### config.mk
export PLATFORM = asap7
export DESIGN_NAME = if_fetch_unit
export DESIGN_NICKNAME = d
export VERILOG_FILES = /design/src/rtl/riscv_pkg.sv /design/src/rtl/if_fetch_unit.sv
export SDC_FILE = /design/constraint.sdc
export NUM_CORES = 1
export LEC_CHECK = 0
export BUFFER_PORTS_ARGS = -buffer_cell BUFx4_ASAP7_75t_R
export CAP_MARGIN = 20
export CELL_PAD_IN_SITES_DETAIL_PLACEMENT = 2
export CELL_PAD_IN_SITES_GLOBAL_PLACEMENT = 2
export CORE_UTILIZATION = 33
export CORNER = BC
export DETAILED_ROUTE_END_ITERATION = 12
export PLACE_DENSITY = 0.9
export SKIP_CTS_REPAIR_TIMING = 1
export SYNTH_ARGS = -nofsm -noshare
export SYNTH_HDL_FRONTEND = slang
export SYNTH_SLANG_ARGS = --single-unit
### constraint.sdc
# times in ps, capacitances in fF
create_clock -name clk -period 280 [get_ports clk]
set_input_delay 14 -clock clk [delete_from_list [all_inputs] [get_ports clk]]
set_output_delay 14 -clock clk [all_outputs]
set_load 2 [all_outputs]
### src/rtl/riscv_pkg.sv
// riscv_pkg: shared widths, NOP encoding and fetch FSM states
package riscv_pkg;
   localparam int XLEN = 64;
   localparam int ILEN = 32;
   localparam logic [ILEN-1:0] NOP_INSTR = 32'h0000_0013;
   typedef enum logic [1:0] {S_IDLE, S_REQ, S_WAIT, S_HOLD} fetch_state_t;
endpackage

### src/rtl/if_fetch_unit.sv
// if_fetch_unit: PC owner issuing single-outstanding imem fetches toward the IF/ID register
module if_fetch_unit
   import riscv_pkg::*;
#(
   parameter logic [XLEN-1:0] RESET_PC = '0
) (
   input  logic            clk,
   input  logic            rst_n,
   input  logic [XLEN-1:0] next_pc_i,
   input  logic            redirect_i,
   output logic [XLEN-1:0] pc_plus4_o,
   output logic            imem_req_o,
   output logic [XLEN-1:0] imem_addr_o,
   input  logic            imem_gnt_i,
   input  logic            imem_rvalid_i,
   input  logic [ILEN-1:0] imem_rdata_i,
   output logic            if_valid_o,
   input  logic            if_ready_i,
   output logic [XLEN-1:0] if_pc_o,
   output logic [ILEN-1:0] if_instr_o,
   output logic            misaligned_o
);
   fetch_state_t    state_q, state_d;
   logic [XLEN-1:0] pc_q, pc_d, addr_q, addr_d, if_pc_q, if_pc_d;
   logic [ILEN-1:0] if_instr_q, if_instr_d;
   logic            kill_q, kill_d, mis_q, mis_d, bad_tgt;
   always_comb begin
      state_d    = state_q;
      pc_d       = pc_q;
      addr_d     = addr_q;
      kill_d     = kill_q;
      mis_d      = mis_q;
      if_pc_d    = if_pc_q;
      if_instr_d = if_instr_q;
      bad_tgt    = redirect_i && (next_pc_i[1:0] != 2'b00);
      if (redirect_i) begin
         mis_d = bad_tgt;
         pc_d  = bad_tgt ? pc_q : next_pc_i;
      end
      case (state_q)
         S_IDLE: state_d = mis_d ? S_IDLE : S_REQ;
         S_REQ: begin
            kill_d  = kill_q | redirect_i;
            state_d = imem_gnt_i ? S_WAIT : S_REQ;
         end
         S_WAIT:
            if (imem_rvalid_i) begin
               kill_d = 1'b0;
               if (kill_q || redirect_i) state_d = mis_d ? S_IDLE : S_REQ;
               else begin
                  if_pc_d    = pc_q;
                  if_instr_d = imem_rdata_i;
                  state_d    = S_HOLD;
               end
            end else kill_d = kill_q | redirect_i;
         S_HOLD:
            if (redirect_i) state_d = mis_d ? S_IDLE : S_REQ;
            else if (if_ready_i) begin
               pc_d    = next_pc_i;
               state_d = S_REQ;
            end
      endcase
      // the address is latched only on entry to S_REQ so a pending request never moves
      if (state_d == S_REQ && state_q != S_REQ) addr_d = pc_d;
   end
   always_ff @(posedge clk) begin
      if (!rst_n) begin
         state_q    <= S_IDLE;
         pc_q       <= RESET_PC;
         addr_q     <= RESET_PC;
         kill_q     <= 1'b0;
         mis_q      <= 1'b0;
         if_pc_q    <= RESET_PC;
         if_instr_q <= NOP_INSTR;
      end else begin
         state_q    <= state_d;
         pc_q       <= pc_d;
         addr_q     <= addr_d;
         kill_q     <= kill_d;
         mis_q      <= mis_d;
         if_pc_q    <= if_pc_d;
         if_instr_q <= if_instr_d;
      end
   end
   assign pc_plus4_o   = pc_q + XLEN'(4);
   assign imem_req_o   = state_q == S_REQ;
   assign imem_addr_o  = addr_q;
   assign if_valid_o   = state_q == S_HOLD;
   assign if_pc_o      = if_pc_q;
   assign if_instr_o   = if_instr_q;
   assign misaligned_o = mis_q;
endmodule

### asap7_excerpts/config.mk
# Excerpt of asap7/config.mk
# The design's config.mk overrides what is set with ?=.
export DONT_USE_CELLS          = *x1p*_ASAP7* *xp*_ASAP7*
export DONT_USE_CELLS          += SDF* ICG*
export IO_PLACER_H             ?= M4
export IO_PLACER_V             ?= M5
export PLACE_DENSITY ?= 0.60
export MIN_ROUTING_LAYER       ?= M2
export MIN_CLK_ROUTING_LAYER   ?= M4
export MAX_ROUTING_LAYER       ?= M7
### asap7_excerpts/tech.lef
# Excerpt of asap7/lef/asap7_tech_1x_201209.lef
LAYER M1
  TYPE ROUTING ;
  DIRECTION VERTICAL ;
  PITCH 0.036 ;
  WIDTH 0.018 ;
END M1
LAYER M2
  TYPE ROUTING ;
  DIRECTION HORIZONTAL ;
  WIDTH 0.018 ;
  PITCH 0.045 0.036 ;
END M2
LAYER M3
  TYPE ROUTING ;
  DIRECTION VERTICAL ;
  PITCH 0.036 ;
  WIDTH 0.018 ;
END M3
LAYER M4
  TYPE ROUTING ;
  DIRECTION HORIZONTAL ;
  PITCH 0.048 ;
  WIDTH 0.024 ;
END M4
LAYER M5
  TYPE ROUTING ;
  DIRECTION VERTICAL ;
  PITCH 0.048 ;
  WIDTH 0.024 ;
END M5
LAYER M6
  TYPE ROUTING ;
  DIRECTION HORIZONTAL ;
  PITCH 0.064 ;
  WIDTH 0.032 ;
END M6
LAYER M7
  TYPE ROUTING ;
  DIRECTION VERTICAL ;
  PITCH 0.064 ;
  WIDTH 0.032 ;
  TYPE ROUTING ;
  DIRECTION VERTICAL ;
END M7
# Excerpt of asap7/lef/asap7sc7p5t_28_R_1x_220121a.lef
SITE asap7sc7p5t
  CLASS CORE ;
  SIZE 0.054 BY 0.270 ;
END asap7sc7p5t
### asap7_excerpts/setRC.tcl
# Excerpt of asap7/setRC.tcl
# kohm/um and fF/um, for estimates until the routed wires are extracted.
set_layer_rc -layer M2 -resistance 4.62311E-02 -capacitance 1.84542E-01
set_layer_rc -layer M3 -resistance 3.63251E-02 -capacitance 1.53955E-01
set_layer_rc -layer M4 -resistance 2.03083E-02 -capacitance 1.89434E-01
set_layer_rc -layer M5 -resistance 1.93005E-02 -capacitance 1.71593E-01
set_layer_rc -layer M6 -resistance 1.18619E-02 -capacitance 1.76146E-01
set_layer_rc -layer M7 -resistance 1.25311E-02 -capacitance 1.47030E-01
set_wire_rc -signal -resistance 3.23151E-02 -capacitance 1.73323E-01
set_wire_rc -clock -resistance 5.13971E-02 -capacitance 1.44549E-01
### asap7_excerpts/cells.lib
/* Excerpt of the cell library that the flow read, with its values unchanged. Cells: for some kinds
   of gate, the type with the most instances after synthesis of run 1. Some cells of the worst setup
   path after synthesis of run 1 are included. Delay tables are given for some arcs of that path,
   cut to the rows and columns near its slews and loads. Of an arc's conditions, only those that set
   its delay on the path are kept. Units and nominal conditions, the same in each file, are given
   once. Other cells, attributes and tables are omitted. */
/* asap7/lib/NLDM/asap7sc7p5t_AO_RVT_FF_nldm_211120.lib.gz */
library (asap7sc7p5t_AO_RVT_FF_nldm_211120) {
  delay_model : table_lookup;
  capacitive_load_unit (1,ff);
  leakage_power_unit : "1pW";
  time_unit : "1ps";
  voltage_unit : "1V";
  nom_temperature : 0;
  nom_voltage : 0.77;
  operating_conditions (PVT_0P77V_0C) {
    process : 1;
    temperature : 0;
    voltage : 0.77;
  }
  cell (AO21x1_ASAP7_75t_R) {
    area : 0.08748;
    leakage_power () {
      value : 82.0151;
    }
    pin (Y) {
      direction : output;
      function : "(A1 * A2) + (B)";
    }
    pin (A1) {
      direction : input;
      capacitance : 0.620008;
    }
    pin (A2) {
      direction : input;
      capacitance : 0.634173;
    }
    pin (B) {
      direction : input;
      capacitance : 0.634463;
    }
  }
}
/* asap7/lib/NLDM/asap7sc7p5t_INVBUF_RVT_FF_nldm_220122.lib.gz */
library (asap7sc7p5t_INVBUF_RVT_FF_nldm_211120) {
  cell (INVx1_ASAP7_75t_R) {
    area : 0.04374;
    leakage_power () {
      value : 32.6162;
    }
    pin (Y) {
      direction : output;
      function : "!A";
    }
    pin (A) {
      direction : input;
      capacitance : 0.683716;
    }
  }
}
/* asap7/lib/NLDM/asap7sc7p5t_SIMPLE_RVT_FF_nldm_211120.lib.gz */
library (asap7sc7p5t_SIMPLE_RVT_FF_nldm_250407) {
  lu_table_template (delay_template_7x7) {
    variable_1 : input_net_transition;
    variable_2 : total_output_net_capacitance;
  }
  cell (AND2x2_ASAP7_75t_R) {
    area : 0.08748;
    cell_leakage_power : 91.3895;
    leakage_power () {
      value : 91.3895;
    }
    pin (Y) {
      direction : output;
      function : "(A * B)";
    }
    pin (A) {
      direction : input;
      capacitance : 0.565527;
    }
    pin (B) {
      direction : input;
      capacitance : 0.577011;
    }
  }
  cell (OR3x1_ASAP7_75t_R) {
    area : 0.08748;
    pin (Y) {
      direction : output;
      function : "(A) + (B) + (C)";
      timing () {
        related_pin : "C";
        timing_sense : positive_unate;
        timing_type : combinational;
        cell_fall (delay_template_7x7) {
          index_1 ("5, 10, 20, 40");
          index_2 ("1.44, 2.88");
          values ( \
            "22.3152, 26.5745", \
            "23.1986, 27.4568", \
            "24.8895, 29.1497", \
            "27.5249, 31.9081" \
          );
        }
      }
    }
    pin (A) {
      direction : input;
      capacitance : 0.653695;
    }
    pin (B) {
      direction : input;
      capacitance : 0.613187;
    }
    pin (C) {
      direction : input;
      capacitance : 0.646268;
    }
  }
  cell (OR3x2_ASAP7_75t_R) {
    area : 0.10206;
    pin (Y) {
      direction : output;
      function : "(A) + (B) + (C)";
      timing () {
        related_pin : "A";
        timing_sense : positive_unate;
        timing_type : combinational;
        cell_fall (delay_template_7x7) {
          index_1 ("10, 20, 40, 80");
          index_2 ("1.44, 2.88, 5.76, 11.52");
          values ( \
            "23.9562, 26.8677, 31.597, 39.5291", \
            "26.8068, 29.7121, 34.4338, 42.3575", \
            "32.2855, 35.246, 39.9826, 47.9098", \
            "40.2805, 43.2826, 48.1743, 56.2906" \
          );
        }
      }
    }
    pin (A) {
      direction : input;
      capacitance : 0.654571;
    }
    pin (B) {
      direction : input;
      capacitance : 0.613134;
    }
    pin (C) {
      direction : input;
      capacitance : 0.643408;
    }
  }
  cell (OR4x2_ASAP7_75t_R) {
    area : 0.11664;
    pin (Y) {
      direction : output;
      function : "(A) + (B) + (C) + (D)";
      timing () {
        related_pin : "C";
        timing_sense : positive_unate;
        timing_type : combinational;
        cell_fall (delay_template_7x7) {
          index_1 ("10, 20, 40");
          index_2 ("1.44, 2.88");
          values ( \
            "32.0426, 35.3186", \
            "33.772, 37.0467", \
            "37.1491, 40.4303" \
          );
        }
      }
      timing () {
        related_pin : "D";
        timing_sense : positive_unate;
        timing_type : combinational;
        cell_fall (delay_template_7x7) {
          index_1 ("20, 40, 80");
          index_2 ("1.44, 2.88, 5.76");
          values ( \
            "33.878, 37.1541, 42.398", \
            "36.5125, 39.7872, 45.0362", \
            "40.348, 43.728, 49.1391" \
          );
        }
      }
    }
    pin (A) {
      direction : input;
      capacitance : 0.656953;
    }
    pin (B) {
      direction : input;
      capacitance : 0.61397;
    }
    pin (C) {
      direction : input;
      capacitance : 0.611683;
    }
    pin (D) {
      direction : input;
      capacitance : 0.629715;
    }
  }
  cell (OR5x2_ASAP7_75t_R) {
    area : 0.13122;
    pin (Y) {
      direction : output;
      function : "(A) + (B) + (C) + (D) + (E)";
      timing () {
        related_pin : "A";
        timing_sense : positive_unate;
        timing_type : combinational;
        cell_fall (delay_template_7x7) {
          index_1 ("20, 40, 80");
          index_2 ("2.88, 5.76");
          values ( \
            "39.184, 44.9152", \
            "44.5861, 50.3027", \
            "53.6449, 59.4213" \
          );
        }
      }
    }
    pin (A) {
      direction : input;
      capacitance : 0.567263;
    }
    pin (B) {
      direction : input;
      capacitance : 0.522543;
    }
    pin (C) {
      direction : input;
      capacitance : 0.520554;
    }
    pin (D) {
      direction : input;
      capacitance : 0.52043;
    }
    pin (E) {
      direction : input;
      capacitance : 0.562403;
    }
  }
  cell (XNOR2x1_ASAP7_75t_R) {
    area : 0.17496;
    pin (Y) {
      direction : output;
      function : "(A * B) + (!A * !B)";
      timing () {
        related_pin : "B";
        timing_sense : positive_unate;
        timing_type : combinational;
        when : "A";
        cell_fall (delay_template_7x7) {
          index_1 ("5, 10, 20");
          index_2 ("0.72, 1.44, 2.88");
          values ( \
            "12.7984, 14.541, 17.7088", \
            "14.4769, 16.2106, 19.374", \
            "17.4439, 19.1772, 22.3421" \
          );
        }
      }
    }
    pin (A) {
      direction : input;
      capacitance : 1.68122;
    }
    pin (B) {
      direction : input;
      capacitance : 1.69924;
    }
  }
}
/* asap7/lib/NLDM/asap7sc7p5t_SEQ_RVT_FF_nldm_220123.lib */
library (asap7sc7p5t_SEQ_RVT_FF_nldm_220123) {
  lu_table_template (delay_template_7x7) {
    variable_1 : input_net_transition;
    variable_2 : total_output_net_capacitance;
  }
  cell (DFFHQNx1_ASAP7_75t_R) {
    area : 0.2916;
    leakage_power () {
      value : 150.698;
    }
    pin (QN) {
      direction : output;
      function : "IQN";
      timing () {
        related_pin : "CLK";
        timing_sense : non_unate;
        timing_type : rising_edge;
        cell_fall (delay_template_7x7) {
          index_1 ("5, 10");
          index_2 ("2.88, 5.76, 11.52");
          values ( \
            "41.5655, 50.4255, 65.2031", \
            "43.095, 51.954, 66.7169" \
          );
        }
      }
    }
    pin (CLK) {
      direction : input;
      capacitance : 0.52201;
    }
    pin (D) {
      direction : input;
      capacitance : 0.62135;
    }
    ff (IQN,IQNN) {
      clocked_on : "CLK";
      next_state : "!D";
    }
  }
}
[After elaboration in Yosys (flattened, before gate mapping)]
Index checks and enable logic that the tools add are counted.
W data, S select, Z words.
Word-level totals
  bits of input ports: 102
  output and inout port bits: 227
  flip-flop bits (word level): 228
Cells by class
  add/sub/neg operators: 1
  multiplexer cells: 15
  bitwise logic cells: 2
  eq/ne operators: 5
  reductions and logical operators: 7
Operator list (count)
  $mux W64: 5
  $add A64 B3 Y64 const B: 1
  $mux W2: 5
  $pmux W2 S4: 1
  $eq A2 B1 Y1 const B: 2
  $eq A2 B2 Y1 const B: 2
  $reduce_bool A2 Y1: 2
  $mux W1: 3
  $reduce_and A3 Y1: 1
  $logic_and A1 B1 Y1: 2
  $logic_not A2 Y1: 1
  $ne A2 B1 Y1 const B: 1
  $pmux W1 S2: 1
  $logic_or A1 B1 Y1: 1
  $not A1 Y1: 1
  $or A1 B1 Y1: 1

[Logic depth before layout (Yosys ltp)]
Gate-level depths: netlist of run 1.
  depth after elaboration: 9
  gate-level depth with buffers: 9

[Worst setup path after synthesis of run 1]
OpenSTA, ideal clock, no wires.
  kind: register -> output
  start point: register pc_q[2]
  end point: output port pc_plus4_o[49]
  arrival: 241.1 ps
  data required time: 266.0 ps
  setup slack: 24.9 ps
  stages on the path, launching flop included: 7
  cells stage by stage: DFFHQNx1 OR5x2 OR4x2 OR3x2 OR4x2 OR3x1 XNOR2x1
Between the ends
  word-level cells in the longest chain between the ends: 1
Ends and longest elaborated chain
  start, declared: line if_fetch_unit.sv:24  | logic [XLEN-1:0] pc_q, pc_d, addr_q, addr_d, if_pc_q, if_pc_d;
  start signal, assigned: line if_fetch_unit.sv:77  | pc_q <= pc_d;
  $add A64 B3 Y64: line if_fetch_unit.sv:85  | assign pc_plus4_o = pc_q + XLEN'(4);
  end, declared: line if_fetch_unit.sv:11  | output logic [XLEN-1:0] pc_plus4_o,
Every way passes these cells.

[Final worst setup path of run 1]
  start point: register pc_q[9]
  end point: output port pc_plus4_o[49]
The elaborated chain is that of the path after synthesis.

[The excerpt's cells in the synthesized netlist of run 1]
Cells by type
  INVx1: count 242, area of all instances 10.585 µm²
  DFFHQNx1: count 228, area of all instances 66.485 µm²
  AND2x2: count 139, area of all instances 12.160 µm²
  AO21x1: count 134, area of all instances 11.722 µm²
  OR3x1: count 26, area of all instances 2.274 µm²
  OR4x2: count 5, area of all instances 0.583 µm²
  XNOR2x1: count 3, area of all instances 0.525 µm²
  OR3x2: count 3, area of all instances 0.306 µm²
  OR5x2: count 1, area of all instances 0.131 µm²
  other types (21): count 545, area of all instances 52.925 µm²
  total: count 1326, area of all instances 157.697 µm²

[Worst setup path after synthesis of run 1, arc by arc]
OpenSTA, ideal clock, no wires.
Launch
  kind: register -> output
  clock arrival at the launching flip-flop: 0.0 ps
Arcs
  DFFHQNx1: arc CLK -> QN, edge in and out rise -> fall, slew at the input 0.0 ps, fanout 5, load capacitance 4.90 fF, cell delay 46.2 ps, arrival at the output 46.2 ps
  OR5x2: arc A -> Y, edge in and out fall -> fall, slew at the input 34.2 ps, fanout 5, load capacitance 3.90 fF, cell delay 45.0 ps, arrival at the output 91.3 ps
  OR4x2: arc D -> Y, edge in and out fall -> fall, slew at the input 20.7 ps, fanout 6, load capacitance 4.97 fF, cell delay 41.0 ps, arrival at the output 132.3 ps
  OR3x2: arc A -> Y, edge in and out fall -> fall, slew at the input 21.4 ps, fanout 4, load capacitance 3.04 fF, cell delay 30.4 ps, arrival at the output 162.7 ps
  OR4x2: arc C -> Y, edge in and out fall -> fall, slew at the input 14.4 ps, fanout 3, load capacitance 2.43 fF, cell delay 35.1 ps, arrival at the output 197.8 ps
  OR3x1: arc C -> Y, edge in and out fall -> fall, slew at the input 14.9 ps, fanout 1, load capacitance 1.70 fF, cell delay 24.8 ps, arrival at the output 222.5 ps
  XNOR2x1: arc B -> Y, edge in and out fall -> fall, slew at the input 13.7 ps, fanout 1, load capacitance 2.00 fF, cell delay 18.5 ps, arrival at the output 241.1 ps
End of the path
  arrival: 241.1 ps
  data required time: 266.0 ps
  setup slack: 24.9 ps

==> results of run 1 <==
## synthesized netlist by cell type, types with 2 or more instances
master    number
BUFx2         90
AO21x1       134
AND3x1       130
DFFHQNx1     228
XNOR2x1        3
NOR3x1         2
OR3x4          2
OR4x2          5
OR5x1          5
NAND2x1      103
OR2x2          6
AND2x2       139
XNOR2x2       24
OA21x2        19
NOR2x1        16
OAI22x1        2
OR4x1         24
OR3x1         26
OR2x4          2
OA211x2       98
OR3x2          3
AOI21x1       12
OAI21x1        5
INVx1        242
## worst min-delay path: cells and delay by family
| family | cells | cell delay (ps) |
|---|---|---|
| buf+inv | 3 | 42 |
| simple gates | 2 | 21 |
## area by class of cell
type                       instances  area (um^2)  share of cell area (%)
inverter                         242         10.6                    4.78
timing repair buffer             629         59.9                    26.9
clock inverter                     3        0.219                  0.0983
tap                              160         4.67                    2.10
sequential                       228         66.5                    29.9
clock buffer                      21         5.39                    2.42
multi-input combinational        765         75.2                    33.8
## flip-flops by register name (all words and copies together) (netlist names)
| signal | cells |
|---|---|
| misaligned_o | 1 |
| if_pc_o | 64 |
| if_instr_o | 32 |
| kill_q | 1 |
| pc_q | 64 |
| state_q | 2 |
| imem_addr_o | 64 |
## how the worst min path moves through the flow
| stage | to | from | slack, ps |
|---|---|---|---|
| 3_5_place_dp | if_instr_o[7] | imem_rdata_i[7] | 42 |
| 2_1_floorplan | if_instr_o[0] | imem_rdata_i[0] | 25 |
| 4_1_cts | if_instr_o[24] | imem_rdata_i[24] | -28 |
| 5_1_grt | state_q[0] | imem_gnt_i | -0.5 |
| 3_3_place_gp | if_instr_o[15] | imem_rdata_i[15] | 42 |
| 6_report | misaligned_o | redirect_i | -0.4 |
## metal layers
| layer | track usage [%] | wire length, um |
|---|---|---|
| M5 | 2.45 | 263 |
| M7 | 0 | 0 |
| M6 | 0 | 0 |
| M4 | 3.20 | 439 |
| M2 | 22.0 | 2130 |
| M3 | 20.4 | 2930 |
## metrics by stage
stage / worst slack [ps] / cell area [um^2] / utilization, % / setup TNS (ps)
6_report: -57.8 / 222 / 47.2 / -1636
5_1_grt: -62.0 / 222 / 47.2 / -1979
4_1_cts: -59.0 / 199 / 42.3 / -1720
3_5_place_dp: 11.6 / 194 / 41.1 / 0
3_3_place_gp: 13.2 / 194 / 41.1 / 0
2_1_floorplan: 24.9 / 158 / - / 0
## power groups by stage
stage | Sequential (mW) | Combinational (mW) | Clock (mW)
global placement | 1.35 | 0.411 | 0
finish | 1.31 | 0.495 | 1.00
global route | 1.31 | 0.515 | 1.04
floorplan | 1.35 | 0.253 | 0
detailed placement | 1.35 | 0.414 | 0
CTS | 1.31 | 0.417 | 1.00
## kinds of logic after synthesis
| group | count (synthesis) | share of synthesized area, % |
|---|---|---|
| simple gates | 464 | 26.4 |
| buf+inv | 333 | 10.9 |
| compound gates | 273 | 17.6 |
| flops | 228 | 42.2 |
| xor+xnor | 28 | 2.88 |
==> results.md, run 1 <==
- Clock sink count: 228
- Synthesized Nets: about 1400
- Sequential share of the synthesized area: 42.2%
- Port Buffers: 328
- Hold slack final: -0.366 ps
- Most frequent cells in the layout: 286 x BUFx4, 240 x INVx1, 227 x DFFHQNx1, 226 x BUFx2, 138 x AND2x2
- CP endpoint kind: output port
- Largest net degree at the start of global routing: 193
- Detailed Routing Iterations Pass 1: 5
- Final min period: 338 ps
- Finished Layout Cells: roughly 2000
- Total number of vias: 14219
- First-pass GRT wire length: 7160 um
- Routed vias/inst: a little under 7
- Pint: 2.09 mW
- Setup crit start kind: flip-flop
- Wire per inst: ~2.8 um
- Drt drc: 0
- Async set-or-reset flop fraction in the synthesized netlist: 0%
- Final Total Pwr: roughly 2.8 mW
- Crit path max-delay family: simple AND/OR/NAND/NOR gates
- H-tree levels: 1
- Top Ports: 329
- Synthesis Warnings: 1
- CTS tree: built
- Post-Syn Instances: 1326
- FILL cells: 3073
- Post-synth top area cell: DFFHQNx1
- Gr usage total: 9.86%
- Final Cycle Share: 121%
- Crit path cell chain: OR3x4, OR4x2, OR3x2, OR4x2, OR3x1, XNOR2x1, BUFx4f
- Status: finished with violations
- Share of post-route cells with drive strength above 1: about half
- Synth area leaders: DFFHQNx1 42%, AND2x2 7.7%, AO21x1 7.4%
- Crit Path Class: flip-flop to output port
- Layout Area Growth over Synthesis: 41.1%
- Failing checks: negative hold slack, negative setup slack
- Chip Width: about 24 um
- DP HPWL: ~3600 um
- Max Freq: 2960 MHz
- Prevailing post-synth register cell: DFFHQNx1
- CTS root buffer: BUFx8
- WP data required: roughly 270 ps
- RR Startpoint: state_q[1]
- RePlAce Congestion: 0.551
- Buffers & Inverters on Critical Path: 1
- Final setup viols: 54
- Max incr delay on CP: 50 ps
- PnR worst setup slack: -57.8 ps
- Die ar.: 569 um^2
- Worst-margin pin slew: between 200 and 250 ps
- Ant diodes: 0
- Max Transition Viols Final: 0
- Slew headroom: 22.1%
- Placed insts: roughly 1800
- Clock share of power: between 30% and 40%
- Sw power: 722 uW
- CTS buffer count: 14
- Post-Syn Area: roughly 160 um^2
- Power per cell area: 12600 nW/um^2
- WL final: between 5000 and 6000 um
- Synth top area share: 42.2%
- Setup crit start: pc_q[9]
- Netlist cell types: 30
- Final hold vios: 1
- Max Root-Sink Buffers: 3
- Number of global-route vias before repair: 12499
- Synth Area per Inst: 0.119 um^2
- Arr. time, crit path: roughly 320 ps
- Most numerous cell on the critical path: OR4x2
- Core Area: approximately 470 um^2
- Worst hold path stage count: 5
- Switch share: 25.7%
- Fin nets: 1982
- Starting Density: 33.5%
- Min-delay worst type: input pin to flip-flop
- Crit path capture: pc_plus4_o[49]
- IR Drop Worst-Case VDD: around 0.0080 V
- Reg2Reg Setup Slack: 11 ps
- FP Rows: 80
- Die height: 23.9 um
- Max-cap violations: 0
- Routed Antenna Nets: 0
- Clock Pin Slew Worst Setup and Hold Paths: 17 ps
- Crit path max-delay cell type: DFFHQNx1
- Reg2reg end: if_pc_o[38]
- Unrepaired setup endpoints after global routing: yes
- Most common cell after layout, fill and taps aside: BUFx4
- Worst Clk Skew: 7.70 ps
- Grt ovf: 0
- DR iter-0 viols: 244
- R2R cell count: 4
- Register bit total from synthesis: 228
- Power share of the combinational group: 17.6%
- Seq pwr share: between 40% and 50%
- Critical Path Fanout Max: 5
- Clock latency on the worst-skew pair: 65 ps
- Leakage: approximately 170 nW
- Worst path depth: 7
Note: power is estimated with default switching activity, not from simulation.
==> inputs of run 2 (changes only) <==
Settings changed: CELL_PAD_IN_SITES_DETAIL_PLACEMENT 2 to default, CELL_PAD_IN_SITES_GLOBAL_PLACEMENT 2 to default, CORE_UTILIZATION 33 to 54.
==> results.md, run 2 (same netlist as run 1, synthesis figures left out) <==
- WP data required: 266 ps (about the same)
- Die height: 19.1 um (was 23.9 um)
- M3 wire length: 2460 um (was 2930 um)
- Starting Density: 55.4% (was 33.5%)
- PnR worst setup slack: -57.2 ps (was -57.8 ps)
- Crit path cell chain: OR5x2, OR4x2, OR2x4, OR3x2, OR4x1, OA21x2, BUFx4 (was OR3x4, OR4x2, OR3x2, OR4x2, OR3x1, XNOR2x1, BUFx4f)
- WL M2: 1470 um (was 2130 um)
- Fin nets: 2064 (was 1982)
- Buffers & Inverters on Critical Path: 1 (unchanged)
- Unrepaired setup endpoints after global routing: yes (unchanged)
- Arr. time, crit path: 323 ps (was 324 ps)
- Drt drc: 0 (unchanged)
- Worst-margin pin slew: 172 ps (was 249 ps)
- WL final: 4800 um (was 5760 um)
- Clock sink count: 228 (unchanged)
- Largest net degree at the start of global routing: 193 (unchanged)
- Sw power: 690 uW (was 722 uW)
- Pint: 2.09 mW (about the same)
- CTS root buffer: BUFx4 (was BUFx8)
- DP HPWL: 2880 um (was 3580 um)
- Ant diodes: 0 (unchanged)
- Most frequent cells in the layout: 320 x BUFx2, 297 x BUFx4, 242 x INVx1, 227 x DFFHQNx1, 138 x AND2x2 (was 286 x BUFx4, 240 x INVx1, 227 x DFFHQNx1, 226 x BUFx2, 138 x AND2x2)
- Power share of the combinational group: 18.3% (was 17.6%)
- Max Root-Sink Buffers: 3 (unchanged)
- Switch share: 24.8% (was 25.7%)
- Chip Width: 19.1 um (was 23.9 um)
- Layout Area Growth over Synthesis: 42.8% (was 41.1%)
- Crit path max-delay family: simple AND/OR/NAND/NOR gates (unchanged)
- Port Buffers: 328 (unchanged)
- RePlAce Congestion: 0.605 (was 0.551)
- Final core occ: 79.1% (was 47.2%)
- Min-delay worst type: input pin to flip-flop (unchanged)
- Number of global-route vias before repair: 11579 (was 12499)
- Final min period: 337 ps (was 338 ps)
- FP Rows: 62 (was 80)
- Crit path max-delay cell type: OR5x2 (was DFFHQNx1)
- Power per cell area: 12300 nW/um^2 (was 12600 nW/um^2)
- Total number of vias: 14903 (was 14219)
- Final Cycle Share: 120% (was 121%)
- Final hold vios: 0 (was 1)
- Max Freq: 2970 MHz (was 2960 MHz)
- Failing checks: negative setup slack (was negative hold slack, negative setup slack)
- Grt ovf: 0 (unchanged)
- Routed vias/inst: 7.09 (was 6.94)
- Gr usage total: 12.5% (was 9.86%)
- Max-cap violations: 0 (unchanged)
- Critical Path Fanout Max: 5 (unchanged)
- Clock share of power: 34.4% (was 35.7%)
- Most common cell after layout, fill and taps aside: BUFx2 (was BUFx4)
- Wire per inst: 2.28 um (was 2.81 um)
- Post-Route Setup TNS: -1640 ps (was -1636 ps)
- Setup crit start kind: flip-flop (unchanged)
- Status: finished with violations (unchanged)
- Max Transition Viols Final: 0 (unchanged)
- Clock latency on the worst-skew pair: 71 ps (was 65 ps)
- Worst Clk Skew: 4.07 ps (was 7.70 ps)
- IR Drop Worst-Case VDD: 0.00530 V (was 0.00803 V)
- Crit Path Class: flip-flop to output port (unchanged)
- Slew headroom: 46.2% (was 22.1%)
- CP endpoint kind: output port (unchanged)
- M4 routed WL: 630 um (was 439 um)
- Clock Pin Slew Worst Setup and Hold Paths: 12 ps (was 17 ps)
- H-tree levels: 1 (unchanged)
- DR iter-0 viols: 440 (was 244)
- Die ar.: 364 um^2 (was 569 um^2)
- Share of post-route cells with drive strength above 1: 53.6% (was 51.6%)
- Core Area: 285 um^2 (was 471 um^2)
- Final setup viols: 49 (was 54)
- Max incr delay on CP: 45 ps (was 50 ps)
- First-pass GRT wire length: 5970 um (was 7160 um)
- CTS buffer count: 26 (was 14)
- Top Ports: 329 (unchanged)
- Seq pwr share: 47.3% (was 46.7%)
- CTS tree: built (unchanged)
- Routed Antenna Nets: 0 (unchanged)
- Detailed Routing Iterations Pass 1: 4 (was 5)
- Leakage: 166 nW (was 168 nW)
[run 2: area by class of cell]
type | count | area [um^2]
clock buffer | 44 | 6.09
fill | 969 | 59.5
inverter | 242 | 10.6
multi-input combinational | 765 | 74.9
sequential | 228 | 66.5
tap | 124 | 3.62
timing repair buffer | 699 | 63.5
[run 2: final timing paths]
kind / start / end / slack (ps) / depth (start not counted)
setup / recovery: pc_q[2] / pc_plus4_o[61] / -57 / 7
hold / removal: imem_rdata_i[24] / if_instr_o[24] / 4 / 5
setup reg to reg: state_q[1] / imem_addr_o[27] / 38 / 8
hold reg to reg: if_instr_o[4] / if_instr_o[4] / 45 / 2
[run 2: per-layer routing]
metal / track usage [%] / share of wire, %
M7: 0 / 0
M6: 0 / 0
M5: 3.73 / 5.1
M4: 4.11 / 13
M3: 25.4 / 51
M2: 28.0 / 31
[run 2: worst min-delay path: stages]
cell	delay [ps]
BUFx2	10
BUFx4	17
BUFx2	12
OA211x2	20
BUFx2	13
[run 2: per-stage QoR]
step | instance area [um^2] | hold WS (ps) | power, mW | setup WS (ps) | cells
detailed placement | 192 | 42.0 | 1.75 | 7.05 | 1721
global placement | 192 | 41.9 | 1.75 | 9.24 | 1721
CTS | 198 | -35.9 | 2.67 | -71.2 | 1765
global route | 225 | -0.582 | 2.84 | -65.3 | 2102
floorplan | 158 | 25.0 | 1.60 | 24.9 | 1326
finish | 225 | 3.75 | 2.78 | -57.2 | 2102
[run 2: power groups by stage]
stage               registers [mW]  logic [mW]  clock network (mW)
floorplan                     1.35       0.253                   0
global placement              1.35       0.394                   0
detailed placement            1.35       0.396                   0
CTS                           1.32       0.398               0.956
global route                  1.32       0.523               0.997
finish                        1.32       0.508               0.958
